The PDK used here is IHP SG13G2 with a modified .lib file: the timing, capacitance and power values were changed, while the .lef, .gds and wire RC files are unchanged. All results below are for the modified .lib, and differ from what the original PDK gives.

[src/rtl/file_rmw_master.sv]
// Read-modify-write master for a 2-read/1-write register file: ADD/SUB/XOR of
// two entries into a third, plus a CLEAR sweep that zeroes MEM_DEPTH entries.
module file_rmw_master #(
  parameter int MEM_DEPTH = 256
) (
  input  logic        clk,
  input  logic        reset,
  input  logic        cmd_valid_in,
  output logic        cmd_ready_out,
  input  logic [1:0]  cmd_op_in,
  input  logic [7:0]  cmd_src0_in,
  input  logic [7:0]  cmd_src1_in,
  input  logic [7:0]  cmd_dst_in,
  output logic [7:0]  read_addr0_out,
  output logic [7:0]  read_addr1_out,
  output logic        read_out,
  input  logic [31:0] read_data0_in,
  input  logic [31:0] read_data1_in,
  output logic [7:0]  write_addr_out,
  output logic        write_out,
  output logic [31:0] write_data_out,
  output logic        result_valid_out,
  output logic [31:0] result_data_out,
  output logic        busy_out,
  input  logic        debugen_in
);
  localparam logic [1:0] OP_ADD   = 2'b00;
  localparam logic [1:0] OP_SUB   = 2'b01;
  localparam logic [1:0] OP_XOR   = 2'b10;
  localparam logic [1:0] OP_CLEAR = 2'b11;
  localparam logic [7:0] LAST_ADDR = 8'(MEM_DEPTH - 1);

  typedef enum logic [1:0] {
    ST_IDLE  = 2'd0,
    ST_READ  = 2'd1,
    ST_WRITE = 2'd2,
    ST_CLEAR = 2'd3
  } state_t;

  state_t      state_r;
  logic [1:0]  op_r;
  logic [7:0]  src0_r;
  logic [7:0]  src1_r;
  logic [7:0]  dst_r;
  logic [31:0] op0_r;
  logic [31:0] op1_r;
  logic [7:0]  clr_cnt_r;
  logic [31:0] result_s;
  logic        unused_debugen_s;

  function automatic logic [31:0] alu(input logic [1:0] op, input logic [31:0] a,
                                      input logic [31:0] b);
    case (op)
      OP_ADD:  return a + b;
      OP_SUB:  return a - b;
      OP_XOR:  return a ^ b;
      default: return 32'd0;
    endcase
  endfunction

  // Debug tracing is a simulation-side concern; the synthesizable core ignores it.
  assign unused_debugen_s = debugen_in;
  assign result_s = alu(op_r, op0_r, op1_r);

  // Command FSM: latches the command, samples operands, walks the CLEAR counter.
  always_ff @(posedge clk) begin
    if (reset) begin
      state_r   <= ST_IDLE;
      op_r      <= 2'b00;
      src0_r    <= 8'd0;
      src1_r    <= 8'd0;
      dst_r     <= 8'd0;
      op0_r     <= 32'd0;
      op1_r     <= 32'd0;
      clr_cnt_r <= 8'd0;
    end else begin
      case (state_r)
        ST_IDLE: begin
          if (cmd_valid_in) begin
            op_r      <= cmd_op_in;
            src0_r    <= cmd_src0_in;
            src1_r    <= cmd_src1_in;
            dst_r     <= cmd_dst_in;
            clr_cnt_r <= 8'd0;
            state_r   <= (cmd_op_in == OP_CLEAR) ? ST_CLEAR : ST_READ;
          end
        end
        ST_READ: begin
          op0_r   <= read_data0_in;
          op1_r   <= read_data1_in;
          state_r <= ST_WRITE;
        end
        ST_WRITE: begin
          state_r <= ST_IDLE;
        end
        ST_CLEAR: begin
          if (clr_cnt_r == LAST_ADDR) begin
            clr_cnt_r <= 8'd0;
            state_r   <= ST_IDLE;
          end else begin
            clr_cnt_r <= clr_cnt_r + 8'd1;
          end
        end
        default: begin
          state_r <= ST_IDLE;
        end
      endcase
    end
  end

  // Output decode from registered state; reset forces every output low.
  always_comb begin
    cmd_ready_out    = 1'b0;
    busy_out         = 1'b0;
    read_out         = 1'b0;
    read_addr0_out   = 8'd0;
    read_addr1_out   = 8'd0;
    write_out        = 1'b0;
    write_addr_out   = 8'd0;
    write_data_out   = 32'd0;
    result_valid_out = 1'b0;
    result_data_out  = 32'd0;
    if (!reset) begin
      busy_out = (state_r != ST_IDLE);
      case (state_r)
        ST_IDLE: begin
          cmd_ready_out = 1'b1;
        end
        ST_READ: begin
          read_out       = 1'b1;
          read_addr0_out = src0_r;
          read_addr1_out = src1_r;
        end
        ST_WRITE: begin
          write_out        = 1'b1;
          write_addr_out   = dst_r;
          write_data_out   = result_s;
          result_valid_out = 1'b1;
          result_data_out  = result_s;
        end
        ST_CLEAR: begin
          write_out      = 1'b1;
          write_addr_out = clr_cnt_r;
          write_data_out = 32'd0;
        end
        default: begin
          cmd_ready_out = 1'b0;
        end
      endcase
    end else begin
      busy_out = 1'b0;
    end
  end
endmodule

[config.mk]
export PLATFORM = ihp-sg13g2
export DESIGN_NAME = file_rmw_master
export DESIGN_NICKNAME = d
export VERILOG_FILES = /design/src/rtl/file_rmw_master.sv
export SDC_FILE = /design/constraint.sdc
export NUM_CORES = 1
export LEC_CHECK = 0
export ABC_AREA = 1
export ABC_CLOCK_PERIOD_IN_PS = 3300
export BUFFER_PORTS_ARGS = -buffer_cell sg13g2_buf_2
export CELL_PAD_IN_SITES_DETAIL_PLACEMENT = 2
export CELL_PAD_IN_SITES_GLOBAL_PLACEMENT = 2
export CORE_MARGIN = 25
export CORE_UTILIZATION = 34
export DETAILED_ROUTE_END_ITERATION = 12
export LIB_FILES = /design/modified/sg13g2_stdcell_typ_1p20V_25C.lib
export PLACE_DENSITY = 0.87
export SLEW_MARGIN = 10
export SYNTH_ARGS = -nofsm -noshare
export SYNTH_HDL_FRONTEND = slang
export SYNTH_SLANG_ARGS = --single-unit
[constraint.sdc]
create_clock -name clk -period 3.3 [get_ports clk]
set_clock_uncertainty 0.15 [all_clocks]
set_input_delay 0.66 -clock clk [delete_from_list [all_inputs] [get_ports clk]]
set_output_delay 0.66 -clock clk [all_outputs]
set_load 0.02 [all_outputs]
[ihp-sg13g2_excerpts/config.mk]
# Some lines of ihp-sg13g2/config.mk
# A value set with ?= is a default, which the design's own settings replace.
export DONT_USE_CELLS += \
sg13g2_lgcp_1 \
sg13g2_sighold \
sg13g2_slgcp_1 \
sg13g2_dfrbp_2
export CORE_MARGIN ?= 17.5
export PLACE_DENSITY ?= 0.65
export MIN_ROUTING_LAYER    ?= Metal2
export MAX_ROUTING_LAYER    ?= Metal5
[ihp-sg13g2_excerpts/tech.lef]
# Some lines of ihp-sg13g2/lef/sg13g2_tech.lef
LAYER Metal1
  TYPE ROUTING ;
  DIRECTION HORIZONTAL ;
  PITCH 0.42 ;
  WIDTH 0.16 ;
END Metal1
LAYER Metal2
  TYPE ROUTING ;
  DIRECTION VERTICAL ;
  PITCH 0.48 ;
  WIDTH 0.20 ;
END Metal2
LAYER Metal3
  TYPE ROUTING ;
  DIRECTION HORIZONTAL ;
  PITCH 0.42 ;
  WIDTH 0.20 ;
END Metal3
LAYER Metal4
  TYPE ROUTING ;
  DIRECTION VERTICAL ;
  PITCH 0.48 ;
  WIDTH 0.20 ;
END Metal4
LAYER Metal5
  TYPE ROUTING ;
  DIRECTION HORIZONTAL ;
  PITCH 0.42 ;
  WIDTH 0.20 ;
END Metal5
# Some lines of ihp-sg13g2/lef/sg13g2_stdcell.lef
SITE CoreSite
  CLASS CORE ;
  SIZE 0.48 BY 3.78 ;
END CoreSite
[ihp-sg13g2_excerpts/setRC.tcl]
# Some lines of ihp-sg13g2/setRC.tcl
# kohm/um and pF/um, for estimates until the routed wires are extracted.
set_layer_rc -layer Metal2 -resistance 2.53519E-03 -capacitance 1.69121E-04
set_layer_rc -layer Metal3 -resistance 1.54329E-03 -capacitance 1.82832E-04
set_layer_rc -layer Metal4 -resistance 6.31424E-04 -capacitance 1.66454E-04
set_layer_rc -layer Metal5 -resistance 6.84051E-04 -capacitance 8.57431E-05
set_wire_rc -signal -resistance 2.07259E-03 -capacitance 1.73072E-04
set_wire_rc -clock -resistance 2.48603E-03 -capacitance 1.44812E-04
[ihp-sg13g2_excerpts/modified/cells.lib]
/* Modified .lib (not the original IHP SG13G2 values) */
/* An excerpt, not the whole library; the values are the modified ones that the flow read. Cells:
   for some kinds of gate, the type with the most instances after synthesis (run 1). Some cells of
   the worst setup path after synthesis (run 1) are included. Delay tables are given for some arcs
   of that path, cut to the rows and columns near its slews and loads. Of an arc's conditions, only
   those that set its delay on the path are kept. Further tables are examples, with their first few
   index points only. Everything else is left out. */
/* /design/modified/sg13g2_stdcell_typ_1p20V_25C.lib (modified) */
library (sg13g2_stdcell_typ_1p20V_25C) {
  delay_model : table_lookup;
  capacitive_load_unit (1,pf);
  leakage_power_unit : "1pW";
  time_unit : "1ns";
  voltage_unit : "1V";
  nom_voltage : 1.2;
  power_lut_template (POWER_7x7ds1) {
    variable_1 : input_transition_time;
    variable_2 : total_output_net_capacitance;
  }
  lu_table_template (TIMING_DELAY_7x7ds1) {
    variable_1 : input_net_transition;
    variable_2 : total_output_net_capacitance;
  }
  power_lut_template (passive_POWER_7x1ds1) {
    variable_1 : input_transition_time;
  }
  cell (sg13g2_a21oi_1) {
    area : 9.072;
    cell_leakage_power : 98.4502;
    pin (Y) {
      direction : "output";
      function : "!((A1*A2)+B1)";
      max_capacitance : 0.3;
      internal_power () {
        related_pin : "B1";
        rise_power (POWER_7x7ds1) {
          index_1 ("0.0186, 0.0966");
          index_2 ("0.001, 0.0234");
          values ( \
            "0.00116853, 0.00140168", \
            "0.00113756, 0.00127201" \
          );
        }
      }
    }
    pin (A1) {
      direction : "input";
      capacitance : 0.00394824;
    }
    pin (A2) {
      direction : "input";
      capacitance : 0.00399483;
    }
    pin (B1) {
      direction : "input";
      capacitance : 0.00377056;
    }
  }
  cell (sg13g2_a22oi_1) {
    area : 10.8486;
    pin (Y) {
      direction : "output";
      function : "!((A1*A2)+(B1*B2))";
      max_capacitance : 0.3;
      timing () {
        related_pin : "B2";
        timing_sense : negative_unate;
        timing_type : combinational;
        when : "(A1 * !A2)";
        cell_fall (TIMING_DELAY_7x7ds1) {
          index_1 ("0.0186, 0.0966");
          index_2 ("0.001, 0.0234, 0.039");
          values ( \
            "0.0228378, 0.0848153, 0.127074", \
            "0.0395012, 0.112477, 0.155192" \
          );
        }
      }
    }
    pin (A1) {
      direction : "input";
      capacitance : 0.00406573;
    }
    pin (A2) {
      direction : "input";
      capacitance : 0.00405535;
    }
    pin (B1) {
      direction : "input";
      capacitance : 0.00397961;
    }
    pin (B2) {
      direction : "input";
      capacitance : 0.00395016;
    }
  }
  cell (sg13g2_and2_1) {
    area : 9.072;
    cell_leakage_power : 174.765;
    pin (X) {
      direction : "output";
      function : "(A*B)";
      max_capacitance : 0.3;
      timing () {
        related_pin : "A";
        timing_sense : positive_unate;
        timing_type : combinational;
        cell_rise (TIMING_DELAY_7x7ds1) {
          index_1 ("0.0186, 0.0966, 0.174");
          index_2 ("0.001, 0.0234, 0.039");
          values ( \
            "0.0689494, 0.140485, 0.185936", \
            "0.102427, 0.174975, 0.220347", \
            "0.124395, 0.197803, 0.24341" \
          );
        }
      }
    }
    pin (A) {
      direction : "input";
      capacitance : 0.00289852;
    }
    pin (B) {
      direction : "input";
      capacitance : 0.00289118;
    }
  }
  cell (sg13g2_buf_1) {
    area : 7.2576;
    cell_leakage_power : 120.246;
    pin (X) {
      direction : "output";
      function : "A";
      max_capacitance : 0.3;
      timing () {
        related_pin : "A";
        timing_sense : positive_unate;
        timing_type : combinational;
        cell_rise (TIMING_DELAY_7x7ds1) {
          index_1 ("0.0966, 0.174, 0.3294");
          index_2 ("0.001, 0.0234");
          values ( \
            "0.0597415, 0.107444", \
            "0.0747274, 0.122961", \
            "0.0956938, 0.145947" \
          );
        }
      }
    }
    pin (A) {
      direction : "input";
      capacitance : 0.00230866;
    }
  }
  cell (sg13g2_dfrbpq_1) {
    area : 48.9888;
    cell_leakage_power : 331.835;
    pin (Q) {
      direction : "output";
      function : "IQ";
      max_capacitance : 0.3;
      timing () {
        related_pin : "CLK";
        timing_sense : non_unate;
        timing_type : rising_edge;
        cell_fall (TIMING_DELAY_7x7ds1) {
          index_1 ("0.0186, 0.0966, 0.174");
          index_2 ("0.001, 0.0234");
          values ( \
            "0.101828, 0.138018", \
            "0.12665, 0.162923", \
            "0.143337, 0.179591" \
          );
        }
      }
    }
    pin (CLK) {
      direction : "input";
      capacitance : 0.00274198;
      internal_power () {
        rise_power (passive_POWER_7x1ds1) {
          index_1 ("0.0186, 0.0966");
          values ( \
            "0.0102735, 0.00991427" \
          );
        }
      }
    }
    pin (D) {
      direction : "input";
      capacitance : 0.00140542;
    }
    pin (RESET_B) {
      direction : "input";
      capacitance : 0.00503579;
    }
    ff (IQ,IQN) {
      clear : "RESET_B'";
      clocked_on : "CLK";
      next_state : "D";
    }
  }
  cell (sg13g2_inv_1) {
    area : 5.4432;
    cell_leakage_power : 71.8236;
    pin (Y) {
      direction : "output";
      function : "!(A)";
      max_capacitance : 0.3;
      timing () {
        related_pin : "A";
        timing_sense : negative_unate;
        timing_type : combinational;
        cell_rise (TIMING_DELAY_7x7ds1) {
          index_1 ("0.0186, 0.0966");
          index_2 ("0.001, 0.0234, 0.039");
          values ( \
            "0.0240607, 0.0993294, 0.14992", \
            "0.0466051, 0.149033, 0.20164" \
          );
        }
      }
    }
    pin (A) {
      direction : "input";
      capacitance : 0.00389973;
    }
  }
  cell (sg13g2_nand2_1) {
    area : 7.2576;
    cell_leakage_power : 72.3086;
    pin (Y) {
      direction : "output";
      function : "!(A*B)";
      max_capacitance : 0.3;
    }
    pin (A) {
      direction : "input";
      capacitance : 0.00285707;
    }
    pin (B) {
      direction : "input";
      capacitance : 0.00294834;
    }
  }
  cell (sg13g2_nand2_2) {
    area : 10.8864;
    pin (Y) {
      direction : "output";
      function : "!(A*B)";
      max_capacitance : 0.6;
      timing () {
        related_pin : "A";
        timing_sense : negative_unate;
        timing_type : combinational;
        cell_fall (TIMING_DELAY_7x7ds1) {
          index_1 ("0.0186, 0.0966, 0.174");
          index_2 ("0.001, 0.0468");
          values ( \
            "0.0247055, 0.114353", \
            "0.0433111, 0.151198", \
            "0.0538089, 0.1832" \
          );
        }
      }
    }
    pin (A) {
      direction : "input";
      capacitance : 0.0055357;
    }
    pin (B) {
      direction : "input";
      capacitance : 0.005656;
    }
  }
  cell (sg13g2_nor2_1) {
    area : 7.2576;
    cell_leakage_power : 75.4604;
    pin (Y) {
      direction : "output";
      function : "!(A+B)";
      max_capacitance : 0.3;
      timing () {
        related_pin : "B";
        timing_sense : negative_unate;
        timing_type : combinational;
        cell_rise (TIMING_DELAY_7x7ds1) {
          index_1 ("0.0186, 0.0966");
          index_2 ("0.001, 0.0234, 0.039");
          values ( \
            "0.0241017, 0.114161, 0.175424", \
            "0.0396564, 0.138168, 0.199499" \
          );
        }
      }
      internal_power () {
        related_pin : "B";
        rise_power (POWER_7x7ds1) {
          index_1 ("0.0186, 0.0966, 0.174");
          index_2 ("0.001, 0.0234");
          values ( \
            "0.00156733, 0.00186049", \
            "0.0015088, 0.00168276", \
            "0.00161692, 0.00166724" \
          );
        }
      }
    }
    pin (A) {
      direction : "input";
      capacitance : 0.0031319;
    }
    pin (B) {
      direction : "input";
      capacitance : 0.00300663;
    }
  }
  cell (sg13g2_o21ai_1) {
    area : 9.072;
    cell_leakage_power : 98.7792;
    pin (Y) {
      direction : "output";
      function : "!((A1+A2)*B1)";
      max_capacitance : 0.3;
      timing () {
        related_pin : "A1";
        timing_sense : negative_unate;
        timing_type : combinational;
        cell_rise (TIMING_DELAY_7x7ds1) {
          index_1 ("0.0186, 0.0966, 0.174");
          index_2 ("0.001, 0.0234, 0.039");
          values ( \
            "0.0454522, 0.152066, 0.225069", \
            "0.0648368, 0.174102, 0.247297", \
            "0.0774411, 0.19296, 0.266423" \
          );
        }
      }
    }
    pin (A1) {
      direction : "input";
      capacitance : 0.00384357;
    }
    pin (A2) {
      direction : "input";
      capacitance : 0.00380828;
    }
    pin (B1) {
      direction : "input";
      capacitance : 0.00365898;
    }
  }
  cell (sg13g2_or2_1) {
    area : 9.072;
    cell_leakage_power : 98.8097;
    pin (X) {
      direction : "output";
      function : "(A+B)";
      max_capacitance : 0.3;
      timing () {
        related_pin : "A";
        timing_sense : positive_unate;
        timing_type : combinational;
        cell_rise (TIMING_DELAY_7x7ds1) {
          index_1 ("0.0186, 0.0966, 0.174");
          index_2 ("0.001, 0.0234, 0.039");
          values ( \
            "0.0597487, 0.129681, 0.17572", \
            "0.0991422, 0.16963, 0.215725", \
            "0.124547, 0.195956, 0.242008" \
          );
        }
      }
    }
    pin (A) {
      direction : "input";
      capacitance : 0.00316;
    }
    pin (B) {
      direction : "input";
      capacitance : 0.00294031;
    }
  }
  cell (sg13g2_tiehi) {
    area : 7.2576;
    cell_leakage_power : 70.8406;
    pin (L_HI) {
      direction : "output";
      function : "1";
    }
  }
  cell (sg13g2_xnor2_1) {
    area : 14.5152;
    cell_leakage_power : 229.825;
    pin (Y) {
      direction : "output";
      function : "!(A^B)";
      max_capacitance : 0.3;
      timing () {
        related_pin : "B";
        timing_sense : non_unate;
        timing_type : combinational;
        cell_rise (TIMING_DELAY_7x7ds1) {
          index_1 ("0.0186, 0.0966");
          index_2 ("0.001, 0.0234, 0.039");
          values ( \
            "0.0358264, 0.13696, 0.205377", \
            "0.0573337, 0.164329, 0.232967" \
          );
        }
      }
    }
    pin (A) {
      direction : "input";
      capacitance : 0.00562179;
    }
    pin (B) {
      direction : "input";
      capacitance : 0.00508831;
    }
  }
}
# results with the modified .lib
* Word level (Yosys, flattened, before mapping)
Index checks and enable logic that the tools add are counted.
** Cells by class
- Add/sub/neg operators :: 3
- Equal/unequal tests :: 9
- Muxes and demuxes :: 25
- Bitwise operators :: 1
- Reduce and logical (&&, ||, !) cells :: 8
** Operators with widths (number)
- one-hot mux 32 bit (3 select lines) :: 1
- 2-to-1 mux 32 bit :: 2
- 2-to-1 mux 8 bit :: 7
- adder 32 bit :: 1
- one-hot mux 8 bit (2 select lines) :: 2
- subtractor 32 bit :: 1
- XOR 32 bit :: 1
- 2-to-1 mux 1 bit :: 9
- adder 8 x 1 -> 8 bit (second input constant) :: 1
- equality test 2 bit (second input constant) :: 4
- equality test 8 bit (second input constant) :: 1
- one-hot mux 2 bit (4 select lines) :: 1
- 2-to-1 mux 2 bit :: 3
- AND reduction 2 bit :: 3
- equality test 2 x 1 -> 1 bit (second input constant) :: 2
- zero test 2 bit :: 2
- inequality test 2 bit (second input constant) :: 2
- nonzero test 2 bit :: 2
- OR reduction 2 bit :: 1
** Storage, ports and cells
- Register bits :: 100
- Bits of input ports :: 94
- Output and inout port bits :: 93
- Word-level logic and storage cells :: 54

* Longest topological paths before layout
Gate-level depths: netlist (run 1).
- Depth after elaboration :: 4
- Mapped depth :: 40
- Depth with buffers taken out :: 38

* Worst setup path after synthesis (run 1)
OpenSTA, ideal clock, no wires.
- Kind :: register to output
- Start point :: register op1_r[2]
- End point :: output write_data_out[30]
- Arrival time :: 1.972 ns
- Slack :: 0.518 ns
- Stages on the path, launching flop included :: 32
- Path through :: dfrbpq_1 > nor3_2 > nand2_2 > nor3_2 > nand2_2 > nor3_2 > nor2b_2 > nor2b_2 > nand2_2 > nor3_2 > nor2b_2 > nand2_2 > nor2_2 > nand2_2 > nor3_2 > a21oi_2 > a21oi_2 > o21ai_1 > inv_2 > a21oi_2 > xnor2_1 > nor2_1 > nand2b_2 > nor2b_2 > nor2b_2 > nor2b_2 > nor2b_2 > nor3_1 > nor2_1 > a22oi_1 > nor2_1 > buf_1
** On the way
- Word-level cells in the longest chain between the ends :: 4
** Ends and longest elaborated chain
- start: declaration :: line 46 : logic [31:0] op1_r;
- start signal: assignment :: line 90 : op1_r <= read_data1_in;
- subtractor 32 bit / adder 32 bit (equally long branches) :: line 55, 54
- one-hot mux 32 bit (3 select lines) (*) :: line 53 : case (op)
- 2-to-1 mux 32 bit (*) (2 in series)
- end: declaration :: line 21 : output logic [31:0] write_data_out,
Every way passes the cells marked *; elsewhere a longest branch is shown, timed or not.

* Final worst setup path (run 1)
- Start point :: register op1_r[0]
- End point :: output write_data_out[30]
** On the way
- Word-level cells in the longest chain between the ends :: 4
** Ends and longest elaborated chain
- subtractor 32 bit / adder 32 bit (equally long branches) :: line 55, 54
- one-hot mux 32 bit (3 select lines) (*) :: line 53
- 2-to-1 mux 32 bit (*) :: line 125 : case (state_r)
- 2-to-1 mux 32 bit (*) :: line 123 : if (!reset) begin
Marked as above.

* Cells and area after synthesis (run 1), for the excerpt's cell types
** Cells by type
- nor2_1 :: number 155, total area 1124.9 um^2
- inv_1 :: number 130, total area 707.6 um^2
- a21oi_1 :: number 122, total area 1106.8 um^2
- o21ai_1 :: number 122, total area 1106.8 um^2
- dfrbpq_1 :: number 100, total area 4898.9 um^2
- buf_1 :: number 76, total area 551.6 um^2
- xnor2_1 :: number 38, total area 551.6 um^2
- nand2_1 :: number 33, total area 239.5 um^2
- a22oi_1 :: number 28, total area 303.8 um^2
- or2_1 :: number 11, total area 99.8 um^2
- nand2_2 :: number 9, total area 98.0 um^2
- and2_1 :: number 1, total area 9.1 um^2
- tiehi :: number 1, total area 7.3 um^2
- other types (18) :: number 187, total area 2197.2 um^2
- total :: number 1013, total area 13002.7 um^2

* Slew, load and delay along the worst setup path after synthesis (run 1)
OpenSTA, ideal clock, no wires.
** Start of the path
- Kind :: register to output
- Clock arrival at the launching flip-flop :: 0.0000 ns
** Arcs
- dfrbpq_1 :: arc CLK -> Q, edge in and out rise -> fall, input slew 0.0000 ns, load capacitance 0.0211 pF, arc delay 0.1284 ns, output arrival 0.1284 ns
- nor3_2 :: arc A -> Y, edge in and out fall -> rise, input slew 0.0476 ns, load capacitance 0.0087 pF, arc delay 0.0773 ns, output arrival 0.2057 ns
- nand2_2 :: arc A -> Y, edge in and out rise -> fall, input slew 0.0634 ns, load capacitance 0.0120 pF, arc delay 0.0594 ns, output arrival 0.2651 ns
- nor3_2 :: arc C -> Y, edge in and out fall -> rise, input slew 0.0487 ns, load capacitance 0.0087 pF, arc delay 0.0616 ns, output arrival 0.3266 ns
- nand2_2 :: arc A -> Y, edge in and out rise -> fall, input slew 0.0642 ns, load capacitance 0.0120 pF, arc delay 0.0596 ns, output arrival 0.3863 ns
- nor3_2 :: arc C -> Y, edge in and out fall -> rise, input slew 0.0488 ns, load capacitance 0.0059 pF, arc delay 0.0528 ns, output arrival 0.4391 ns
- nor2b_2 :: arc B_N -> Y, edge in and out rise -> rise, input slew 0.0528 ns, load capacitance 0.0059 pF, arc delay 0.0746 ns, output arrival 0.5136 ns
- nor2b_2 :: arc B_N -> Y, edge in and out rise -> rise, input slew 0.0322 ns, load capacitance 0.0087 pF, arc delay 0.0734 ns, output arrival 0.5871 ns
- nand2_2 :: arc A -> Y, edge in and out rise -> fall, input slew 0.0397 ns, load capacitance 0.0120 pF, arc delay 0.0524 ns, output arrival 0.6395 ns
- nor3_2 :: arc C -> Y, edge in and out fall -> rise, input slew 0.0452 ns, load capacitance 0.0059 pF, arc delay 0.0521 ns, output arrival 0.6916 ns
- nor2b_2 :: arc B_N -> Y, edge in and out rise -> rise, input slew 0.0524 ns, load capacitance 0.0087 pF, arc delay 0.0801 ns, output arrival 0.7717 ns
- nand2_2 :: arc A -> Y, edge in and out rise -> fall, input slew 0.0397 ns, load capacitance 0.0084 pF, arc delay 0.0451 ns, output arrival 0.8168 ns
- [... 8 more ...]
- xnor2_1 :: arc B -> Y, edge in and out fall -> rise, input slew 0.0456 ns, load capacitance 0.0087 pF, arc delay 0.0788 ns, output arrival 1.3339 ns
- nor2_1 :: arc B -> Y, edge in and out rise -> fall, input slew 0.0807 ns, load capacitance 0.0058 pF, arc delay 0.0369 ns, output arrival 1.3708 ns
- nand2b_2 :: arc A_N -> Y, edge in and out fall -> fall, input slew 0.0253 ns, load capacitance 0.0134 pF, arc delay 0.1030 ns, output arrival 1.4738 ns
- nor2b_2 :: arc A -> Y, edge in and out fall -> rise, input slew 0.0494 ns, load capacitance 0.0028 pF, arc delay 0.0302 ns, output arrival 1.5041 ns
- nor2b_2 :: arc B_N -> Y, edge in and out rise -> rise, input slew 0.0244 ns, load capacitance 0.0091 pF, arc delay 0.0716 ns, output arrival 1.5757 ns
- nor2b_2 :: arc A -> Y, edge in and out rise -> fall, input slew 0.0382 ns, load capacitance 0.0057 pF, arc delay 0.0213 ns, output arrival 1.5970 ns
- nor2b_2 :: arc A -> Y, edge in and out fall -> rise, input slew 0.0182 ns, load capacitance 0.0152 pF, arc delay 0.0496 ns, output arrival 1.6466 ns
- nor3_1 :: arc C -> Y, edge in and out rise -> fall, input slew 0.0549 ns, load capacitance 0.0032 pF, arc delay 0.0276 ns, output arrival 1.6742 ns
- nor2_1 :: arc A -> Y, edge in and out fall -> rise, input slew 0.0237 ns, load capacitance 0.0040 pF, arc delay 0.0417 ns, output arrival 1.7158 ns
- a22oi_1 :: arc B2 -> Y, edge in and out rise -> fall, input slew 0.0354 ns, load capacitance 0.0029 pF, arc delay 0.0320 ns, output arrival 1.7478 ns
- nor2_1 :: arc B -> Y, edge in and out fall -> rise, input slew 0.0408 ns, load capacitance 0.0223 pF, arc delay 0.1166 ns, output arrival 1.8644 ns
- buf_1 :: arc A -> X, edge in and out rise -> rise, input slew 0.1359 ns, load capacitance 0.0200 pF, arc delay 0.1080 ns, output arrival 1.9725 ns
** At the end point
- Arrival time :: 1.9725 ns
- Data required time :: 2.4900 ns
- Slack :: 0.5175 ns

# results with the modified .lib
==> results of run 1 <==
==> layer usage <==
metal,up-vias,track usage
Metal2,3343,0.2100
Metal5,-,0
Metal1,3868,-
Metal3,81,0.1297
Metal4,2,0
==> how the worst max path moves through the flow <==
| stage | slack (ns) | startpoint | to |
|---|---|---|---|
| 3_5_place_dp | 0.17 | op_r[0] | result_data_out[30] |
| 5_1_grt | -0.27 | op1_r[0] | write_data_out[31] |
| 6_report | -0.01 | op1_r[0] | write_data_out[30] |
| 4_1_cts | 0.0003 | op1_r[2] | write_data_out[31] |
| 2_1_floorplan | 0.52 | op1_r[2] | write_data_out[30] |
| 3_3_place_gp | 0.24 | op_r[0] | write_data_out[29] |
==> power breakdown <==
part	switching, mW	internal [mW]
Combinational	0.629	0.299
Sequential	0.0568	1.64
Clock	0.410	0.585
==> metrics by stage <==
| stage | hold slack (ns) | total power [mW] | setup slack, ns | utilization | setup TNS (ns) |
|---|---|---|---|---|---|
| after floorplan | 0.02312 | 2.298 | 0.5175 | - | 0 |
| after global placement | 0.03071 | 2.493 | 0.2426 | 0.4047 | 0 |
| after detailed placement | 0.03929 | 2.538 | 0.1747 | 0.4047 | 0 |
| after CTS | 0.04313 | 3.578 | 0.0002727 | 0.4324 | 0 |
| after global routing | 0.05648 | 3.812 | -0.2746 | 0.4439 | -2.444 |
| final | 0.03734 | 3.621 | -0.01165 | 0.4439 | -0.03585 |
==> cells in the mapped netlist <==
cell      count
a21o_1        2
a21oi_1     122
a21oi_2       6
a221oi_1      3
a22oi_1      28
and2_1        1
buf_1        76
buf_4         4
buf_8         1
dfrbpq_1    100
inv_1       130
inv_2         2
inv_4         1
inv_8         1
nand2_1      33
nand2_2       9
nand2b_1      9
nand2b_2      1
nand3_1       2
nand4_1       1
nor2_1      155
nor2_2       12
nor2b_1      61
nor2b_2      17
nor3_1       13
nor3_2       18
o21ai_1     122
or2_1        11
tiehi         1
xnor2_1      38
xor2_1       33
==> worst reg2reg max path: cells and delay by family (launching register included) <==
kind / cells / stage delay (ns)
AO/OA/AOI/OAI: 2 / 0.16
flip-flops: 1 / 0.15
AND/OR/NAND/NOR: 1 / 0.24
buffers and inverters: 6 / 0.89
==> final cells by class <==
type | count | area (sq um)
Timing Repair Buffer | 287 | 2551
Clock buffer | 29 | 858.2
Inverter | 134 | 762.0
Tie cell | 100 | 725.8
Fill cell | 2633 | 20890
Multi-Input combinational cell | 697 | 6875
Sequential cell | 100 | 4904
==> flip-flops by register name, indices dropped and copies added (netlist names) <==
name,count
clr_cnt_r,8
dst_r,8
op0_r,32
op1_r,32
op_r,2
src0_r,8
src1_r,8
state_r,2
==> timing repair <==
action | 4_1_cts | 5_1_grt
endpoints found under the setup margin | 6 | 20
gates resized for setup | 11 | 50
setup buffers | 17 | 26
pin swaps | 6 | 19
==> kinds of logic after synthesis <==
group | after synthesis | synth area share
simple gates | 343 | 0.2314
flops | 100 | 0.3768
compound gates | 283 | 0.2056
xor+xnor | 71 | 0.07926
other cells | 1 | 0.0005582
buf+inv | 215 | 0.1065
==> summary.txt, run 1 <==
CTS sink count - 100
Placed Cells - 1276
Clock Tree Buf Depth - 2
First drt pass iteration count - 4
Area Growth Syn to Fin - 28.24%
Worst hold path cell count - 2
Worst Reg-to-Reg Cells - 9
Worst hold endpoint - clr_cnt_r[5]
Max-fanout violation count - 1
Max-cap check violation count - 0
FMAX - 0.3020 GHz
Most common cell after layout, fill and taps aside - buf_2
Crit path kind - register to output pin
Required time of the critical path - 2.49 ns
Unrepaired setup endpoints after global routing - true
Global-route wire length before repair - 58.29 mm
Share of post-route cells with drive strength above 1 - 0.2502
Largest net degree at the start of global routing - 17
Crit start category - register
# IOs - 187
Number of synthesized register bits - 100
Mapped Cells - 1013
Initial drt markers - 317
Vias - 7294
Top delay family on crit path - simple AND/OR/NAND/NOR gates
Most frequent cells in the layout - buf_2, nor2_1, inv_1
Antenna Diode Count - 0
Highest metal used - Metal5
Initial Util - 0.3461
Metal2 WL - 22.02 mm
Failing checks - fanout limit, setup timing
Worst-path fanout max - 5
GP Congestion - 0.5538
Die width - 245.6 microns
Clock-pin transition on the worst setup and hold timing paths - 0.02 ns
# setup viols final - 4
Die Height - 245.6 microns
Leakage power - 1584 nW
Status - finished, violations left
Routed wl Metal4 - 543 microns
Syn Std Cell Area - 13000 sq um
Crit. End Element - output pin
Synthesized area per cell - 12.84 sq um
Post-DP HPWL - 30.81 mm
Drt total wl - 39.11 mm
CTS root buf - buf_8
ANT nets after route - 0
Max-slew violations - 0
Worst EP arrival - 2.50 ns
Worst vdd ir - 3.733 mV
Crit path buffers/inverters - 3
Reg-to-reg setup timing slack - 1.63 ns
Area of the core - 37570 sq um
Final hold vios - 0
WL/cell - 29.04 microns
Full die area - 60300 sq um
Post-synth top area cell - dfrbpq_1
Hold Startpoint - clr_cnt_r[5]
Synth top area share - 0.3768
Largest cells by area after synthesis - dfrbpq_1, nor2_1, a21oi_1
Synth cell types - 31
GRT overflow - 0
DR vias/cell - 5.415
Tot GR Track Use - 0.08288
Yosys warning total - 1
Tcrit/Tclk final - 1.004
DR DRC count - 0
PwrDens - 217.1 nW/um^2
Non-filler cells, final - 1347
Metal3 Routed Length - 16.53 mm
H-tree Lvls - 4
Num CTS Buffers - 17
Worst slew margin - 0.8770
CP dominant cell by count - nor2b_2
CP max stage delay - 0.13 ns
R2R Path Start - state_r[0]
WP depth - 33
FP Rows - 51
Antenna violations before repair - 0
CP max-delay cell - dfrbpq_2
Worst-Margin Slew - 0.3085 ns
Post-synthesis sequential area ratio - 0.3768
Tap cell count - 0
Worst setup margin - -0.01165 ns
Post-route cell area - 16680 sq um
Placed Area - 15200 sq um
Worst hold path type - register to register
Reg-to-reg critical path endpoint - op1_r[11]
Vias in the first global route - 8015
TritonCTS clock tree - done
Latest clock arrival within the worst-skew pair - 0.21 ns
Crit path time final - 3.312 ns
Final net count - 1431
IO Port Bufs - 185
CTS Hold Bufs - 0
Note: power is estimated with default switching activity, not from simulation.
==> run 2: changes to the inputs <==
ABC_AREA = unset   (was 1)
CORE_UTILIZATION = 35   (was 34)
GPL_ROUTABILITY_DRIVEN = 1   (was unset)
PLACE_DENSITY = 0.86   (was 0.87)
SETUP_SLACK_MARGIN = 0.5   (was unset)
# results with the modified .lib
==> run 2 against run 1 <==
Compared with the run above:
- sequential share of layout area fell by 7.5 points
- fmax decreased by 4.6%
- die area is 21% higher
- first-iteration DRC count increased to 3.4 times the previous value
- sequential cell count unchanged
- the flow still finishes with violations (fanout limit, setup timing)
==> summary.txt, run 2 <==
CP max-delay cell - mux2_1 (was dfrbpq_2)
Crit start category - register (unchanged)
Setup crit start - op_r[0] (was op1_r[0])
Synth top area share - 0.2899 (was 0.3768)
Max-fanout violation count - 1 (unchanged)
Unrepaired setup endpoints after global routing - true (unchanged)
GP Congestion - 0.5226 (was 0.5538)
Status - finished, violations left (unchanged)
Synth cell types - 37 (was 31)
Tcrit/Tclk final - 1.051 (was 1.004)
Final net count - 1968 (was 1431)
Drt total wl - 69.60 mm (was 39.11 mm)
Reg-to-reg critical path endpoint - src1_r[6] (was op1_r[11])
First drt pass iteration count - 5 (was 4)
Antenna violations before repair - 0 (unchanged)
Vias - 12520 (was 7294)
Non-filler cells, final - 1884 (was 1347)
# setup viols final - 28 (was 4)
Hold_ws - 0.05139 ns (was 0.03734 ns)
Tap cell count - 0 (unchanged)
Fillers - 3271 (was 2633)
Crit path time final - 3.470 ns (was 3.312 ns)
Clock-pin transition on the worst setup and hold timing paths - 0.02 ns (about the same)
Syn Std Cell Area - 16900 sq um (was 13000 sq um)
# IOs - 187 (unchanged)
Share of post-route cells with drive strength above 1 - 0.1980 (was 0.2502)
Post-route cell area - 22460 sq um (was 16680 sq um)
Placed Area - 18950 sq um (was 15200 sq um)
Sw Share - 0.3738 (was 0.3027)
Clock share of power - 0.241 (was 0.275)
Leakage power - 1905 nW (was 1584 nW)
Mapped Cells - 1391 (was 1013)
FMAX - 0.2882 GHz (was 0.3020 GHz)
CTS root buf - buf_8 (unchanged)
WL/cell - 36.94 microns (was 29.04 microns)
Max-cap check violation count - 0 (unchanged)
Seq pwr share - 0.383 (was 0.468)
Area Growth Syn to Fin - 32.89% (was 28.24%)
Crit. End Element - output pin (unchanged)
Worst-path fanout max - 7 (was 5)
Register area - 4917 sq um (was 4904 sq um)
Yosys warning total - 1 (unchanged)
Main synth FF type - dfrbpq_1 (unchanged)
IO Port Bufs - 185 (unchanged)
Count leader, synth - nand2_1 (was nor2_1)
Most common cell after layout, fill and taps aside - buf_1 (was buf_2)
Worst setup margin - -0.1698 ns (was -0.01165 ns)
Worst-Margin Slew - 0.3537 ns (was 0.3085 ns)
CP dominant cell by count - buf_1 (was nor2b_2)
Full die area - 72750 sq um (was 60300 sq um)
FP Rows - 57 (was 51)
ANT nets after route - 0 (unchanged)
Crit path kind - register to output pin (unchanged)
Clock Tree Buf Depth - 2 (unchanged)
Area of the multi-input gates - 10670 sq um (was 6875 sq um)
R2R Path Start - state_r[1] (was state_r[0])
Required time of the critical path - 2.49 ns (about the same)
Max-slew violations - 0 (unchanged)
Tot GR Track Use - 0.1105 (was 0.08288)
Fin util - 0.4761 (was 0.4439)
Post-DP HPWL - 41.12 mm (was 30.81 mm)
Placed Cells - 1643 (was 1276)
Crit path capture - write_data_out[3] (was write_data_out[30])
Comb pwr share - 0.376 (was 0.256)
Global-route wire length before repair - 93.66 mm (was 58.29 mm)
Worst EP arrival - 2.66 ns (was 2.50 ns)
Final hold vios - 0 (unchanged)
DR DRC count - 0 (unchanged)
Top cells by count, synth - nand2_1, a21oi_1, buf_1 (was nor2_1, inv_1, a21oi_1, o21ai_1, dfrbpq_1)
Worst vdd ir - 4.217 mV (was 3.733 mV)
Most frequent cells in the layout - buf_1, nand2_1, buf_2 (was buf_2, nor2_1, inv_1)
Synthesized area per cell - 12.15 sq um (was 12.84 sq um)
P_sw - 1.621 mW (was 1.096 mW)
TritonCTS clock tree - done (unchanged)
Reg-to-reg setup timing slack - 1.85 ns (was 1.63 ns)
Initial Util - 0.3583 (was 0.3461)
Failing checks - fanout limit, setup timing (unchanged)
Num CTS Buffers - 17 (unchanged)
GRT overflow - 0 (unchanged)
Latest clock arrival within the worst-skew pair - 0.22 ns (was 0.21 ns)
Worst Reg-to-Reg Cells - 9 (unchanged)
Antenna Diode Count - 0 (unchanged)
Number of synthesized register bits - 100 (unchanged)
Initial drt markers - 1084 (was 317)
Die width - 269.7 microns (was 245.6 microns)
Worst hold path type - register to register (unchanged)
Vias in the first global route - 12040 (was 8015)
Post-synthesis sequential area ratio - 0.2899 (was 0.3768)
PwrDens - 193.2 nW/um^2 (was 217.1 nW/um^2)
Pre-CTS setup slack - 0.1008 ns (was 0.1747 ns)
CTS sink count - 100 (unchanged)
Total power - 4.338 mW (was 3.621 mW)
Final TNS setup - -1.799 ns (was -0.03585 ns)
Post-synth top area cell - dfrbpq_1 (unchanged)
Worst slew margin - 0.8589 (was 0.8770)
DR vias/cell - 6.646 (was 5.415)
H-tree Lvls - 4 (unchanged)
Top flop regs - op0_r x32, op1_r x32 (unchanged)
Largest cells by area after synthesis - dfrbpq_1, nand2_1, a21oi_1 (was dfrbpq_1, nor2_1, a21oi_1)
Largest net degree at the start of global routing - 17 (unchanged)
CP max stage delay - 0.17 ns (was 0.13 ns)
Power Internal - 2.715 mW (was 2.523 mW)
Area of the core - 47160 sq um (was 37570 sq um)
Die Height - 269.7 microns (was 245.6 microns)
[run 2: worst min-delay path by stage]
stage                            start           end  slack, ns  cells past startpoint
final                         dst_r[2]      dst_r[2]       0.05                      2
after global routing          dst_r[1]      dst_r[1]       0.07                      2
after CTS                    src0_r[7]     src0_r[7]       0.05                      2
after detailed placement     src1_r[6]     src1_r[6]       0.05                      2
after global placement        dst_r[1]      dst_r[1]       0.04                      2
after floorplan           clr_cnt_r[1]  clr_cnt_r[1]       0.04                      2
[run 2: metal layers]
layer | global-route usage | routed length [microns]
Metal3 | 0.1438 | 24810
Metal2 | 0.3145 | 39600
Metal4 | 0.002483 | 5154
Metal5 | 0 | 28
[run 2: power groups by stage]
stage                     clock network, mW  registers, mW  logic, mW
after global placement                    0           1.66       1.04
after CTS                              1.05           1.66       1.32
after global routing                   1.12           1.67       1.75
after detailed placement                  0           1.66       1.09
after floorplan                           0           1.63      0.819
final                                  1.05           1.66       1.63
[run 2: area by class of cell]
cell class	instances	area share
Sequential cell	100	0.2190
Clock buffer	29	0.03822
Multi-Input combinational cell	1080	0.4750
Tie cell	100	0.03232
Timing Repair Buffer	538	0.2265
Inverter	37	0.008969
[run 2: timing repair]
item | in CTS | in global routing
setup buffers | 170 | 42
pin swaps | 76 | 49
hold buffers | 0 | 0
endpoints found under the setup margin | 48 | 60
resized for setup | 98 | 78
[run 2: cell families (layout without fill, tap and decap cells)]
family / after synthesis / after routing / share of synthesized area
xor gates and xnor gates: 86 / 86 / 0.07388
DFF: 100 / 100 / 0.2899
other: 1 / 100 / 0.0004295
buffers and inverters: 210 / 604 / 0.09332
muxes: 21 / 21 / 0.02255
AOI/OAI and AO/OA: 343 / 343 / 0.2000
and+or+nand+nor: 630 / 630 / 0.3199
[run 2: worst max-delay path: cells and delay by family, from the launching register on]
| family | cells | cell delay, ns |
|---|---|---|
| multiplexers | 1 | 0.17 |
| AND/OR/NAND/NOR | 3 | 0.25 |
| buffers and inverters | 29 | 1.55 |
| AO/OA/AOI/OAI | 2 | 0.26 |
| XOR/XNOR | 1 | 0.06 |
| flip-flops | 1 | 0.16 |
==> run 3: changes to the inputs <==
GPL_TIMING_DRIVEN = 0   (was unset)
# results with the modified .lib
==> run 3 against run 2 <==
Compared with the run above:
- cell count up 7.4%
- via count up 16%
- sequential cell count unchanged
- die area unchanged
- global-route usage up 3.5 points
- clock-buffer cell count unchanged
- the flow still finishes with violations (fanout limit, setup timing)
- total power up 11%
- core utilization up 5.9 points
==> summary.txt, run 3 (same netlist as run 2, synthesis figures left out) <==
Status - finished, violations left (unchanged)
Failing checks - fanout limit, setup timing (unchanged)
DR vias/cell - 7.189 (was 6.646)
Crit path kind - register to output pin (unchanged)
Leakage power - 1772 nW (was 1905 nW)
GRT overflow - 0 (unchanged)
Placed Cells - 1775 (was 1643)
CTS sink count - 100 (unchanged)
Worst-path fanout max - 8 (was 7)
ANT nets after route - 0 (unchanged)
Initial drt markers - 1497 (was 1084)
Max-fanout violation count - 1 (unchanged)
First drt pass iteration count - 5 (unchanged)
Top flop regs - op0_r x32, op1_r x32 (unchanged)
CP max stage delay - 0.18 ns (was 0.17 ns)
Vias - 14550 (was 12520)
Global-route wire length before repair - 116.9 mm (was 93.66 mm)
Most common cell after layout, fill and taps aside - buf_1 (unchanged)
Metal3 Routed Length - 37.56 mm (was 24.81 mm)
Worst-Margin Slew - 0.3579 ns (was 0.3537 ns)
Crit. End Element - output pin (unchanged)
Die Height - 269.7 microns (unchanged)
Num CTS Buffers - 17 (unchanged)
Reg-to-reg critical path endpoint - op1_r[18] (was src1_r[6])
DR DRC count - 0 (unchanged)
R2R Path Start - state_r[0] (was state_r[1])
Most frequent cells in the layout - buf_1, nand2_1, buf_2 (unchanged)
Max-slew violations - 0 (unchanged)
# setup viols final - 37 (was 28)
IO Port Bufs - 184 (was 185)
Antenna Diode Count - 0 (unchanged)
Largest net degree at the start of global routing - 17 (unchanged)
Crit start category - register (unchanged)
Tap cell count - 0 (unchanged)
Hold Startpoint - dst_r[7] (was dst_r[2])
Routed wl Metal4 - 12.01 mm (was 5.154 mm)
Unrepaired setup endpoints after global routing - true (unchanged)
# IOs - 187 (unchanged)
Worst Reg-to-Reg Cells - 9 (unchanged)
FP Rows - 57 (unchanged)
Area Growth Syn to Fin - 49.30% (was 32.89%)
Latest clock arrival within the worst-skew pair - 0.23 ns (was 0.22 ns)
Tot GR Track Use - 0.1458 (was 0.1105)
Final hold vios - 0 (unchanged)
GP Congestion - 0.5268 (was 0.5226)
Die width - 269.7 microns (unchanged)
Required time of the critical path - 2.49 ns (about the same)
CTS root buf - buf_8 (unchanged)
Worst hold path cell count - 2 (unchanged)
Fin util - 0.5349 (was 0.4761)
Worst vdd ir - 13.74 mV (was 4.217 mV)
Worst setup margin - -0.4489 ns (was -0.1698 ns)
Tcrit/Tclk final - 1.136 (was 1.051)
CP dominant cell by count - buf_2 (was buf_1)
Share of post-route cells with drive strength above 1 - 0.2549 (was 0.1980)
Final net count - 2108 (was 1968)
PwrDens - 190.0 nW/um^2 (was 193.2 nW/um^2)
Initial Util - 0.3583 (unchanged)
Max-cap check violation count - 0 (unchanged)
WL/cell - 47.62 microns (was 36.94 microns)
Worst hold endpoint - dst_r[7] (was dst_r[2])
Worst EP arrival - 2.94 ns (was 2.66 ns)
Drt total wl - 96.38 mm (was 69.60 mm)
Vias in the first global route - 13380 (was 12040)
Clock Tree Buf Depth - 2 (unchanged)
Crit path time final - 3.749 ns (was 3.470 ns)
Clock-pin transition on the worst setup and hold timing paths - 0.03 ns (was 0.02 ns)
Area of the core - 47160 sq um (unchanged)
Metal2 WL - 46.33 mm (was 39.60 mm)
FMAX - 0.2667 GHz (was 0.2882 GHz)
Reg-to-reg setup timing slack - 1.70 ns (was 1.85 ns)
Worst hold path type - register to register (unchanged)
Non-filler cells, final - 2024 (was 1884)
H-tree Lvls - 4 (unchanged)
Worst slew margin - 0.8573 (was 0.8589)
Total power - 4.794 mW (was 4.338 mW)
Pre-CTS setup slack - -0.6651 ns (was 0.1008 ns)
TritonCTS clock tree - done (unchanged)
CP max-delay cell - nand4_1 (was mux2_1)
Post-DP HPWL - 49.97 mm (was 41.12 mm)
Full die area - 72750 sq um (unchanged)
Hold_ws - 0.05996 ns (was 0.05139 ns)
Antenna violations before repair - 0 (unchanged)
[run 3: changes by cell type in the layout (fill, tap and decap cells not counted), moves of 6 or more]
cell | before | now
dfrbpq_1 | 90 | 96
a21oi_1 | 156 | 145
buf_1 | 274 | 290
buf_8 | 46 | 120
buf_4 | 9 | 29
dfrbpq_2 | 10 | 4
buf_2 | 222 | 245
a21oi_2 | 17 | 28
buf_16 | 16 | 23
[run 3: final cells by class]
| type | count | area [sq um] |
|---|---|---|
| tie cells | 100 | 725.8 |
| repair buffers | 505 | 6122 |
| clock buffers | 29 | 858.2 |
| flip-flops and latches | 100 | 4906 |
| inverters | 37 | 205.0 |
| fillers | 3130 | 21930 |
| multi-input cells | 1080 | 10770 |
| plain buffers | 173 | 1642 |
[run 3: repair_timing]
item | in CTS | in global routing
hold buffers | 0 | 0
setup endpoints to repair | 60 | 60
setup buffers | 158 | 62
resized for setup | 211 | 179
pin swaps | 74 | 74
[run 3: where the power goes]
group,internal (mW),switching (mW)
Combinational,0.717,1.35
Clock,0.588,0.498
Sequential,1.61,0.0319
Total,2.91,1.88
[run 3: metal layers]
layer,up-vias,share of wire,GRT usage
Metal1,5930,-,-
Metal2,7355,0.48,0.3719
Metal3,1220,0.39,0.1998
Metal4,45,0.12,0.03311
Metal5,-,0.0050,0
[run 3: worst max-delay path by stage]
stage                  start             endpoint  slack, ns  cells past startpoint
floorplan            op_r[1]   write_data_out[11]       0.50                     18
global placement     op_r[0]   write_data_out[11]      -0.03                     17
detailed placement   op_r[0]   write_data_out[31]      -0.67                     25
CTS                 op1_r[1]   write_data_out[31]      0.007                     24
global route        op1_r[2]   write_data_out[11]      -0.63                     31
finish              op1_r[2]  result_data_out[10]      -0.45                     29
[run 3: worst max-delay path, delay by kind of cell (launching register included)]
kind	cells	cell delay [ns]
flops	1	0.15
mux	1	0.18
simple gates	6	0.70
buf+inv	14	1.01
compound gates	8	0.67
[run 3: stage by stage]
stage	instance area (sq um)	TNS, ns
global placement	19290	-0.04001
detailed placement	20020	-12.05
finish	25230	-9.763
floorplan	17620	0
CTS	23440	0
global route	25230	-15.75
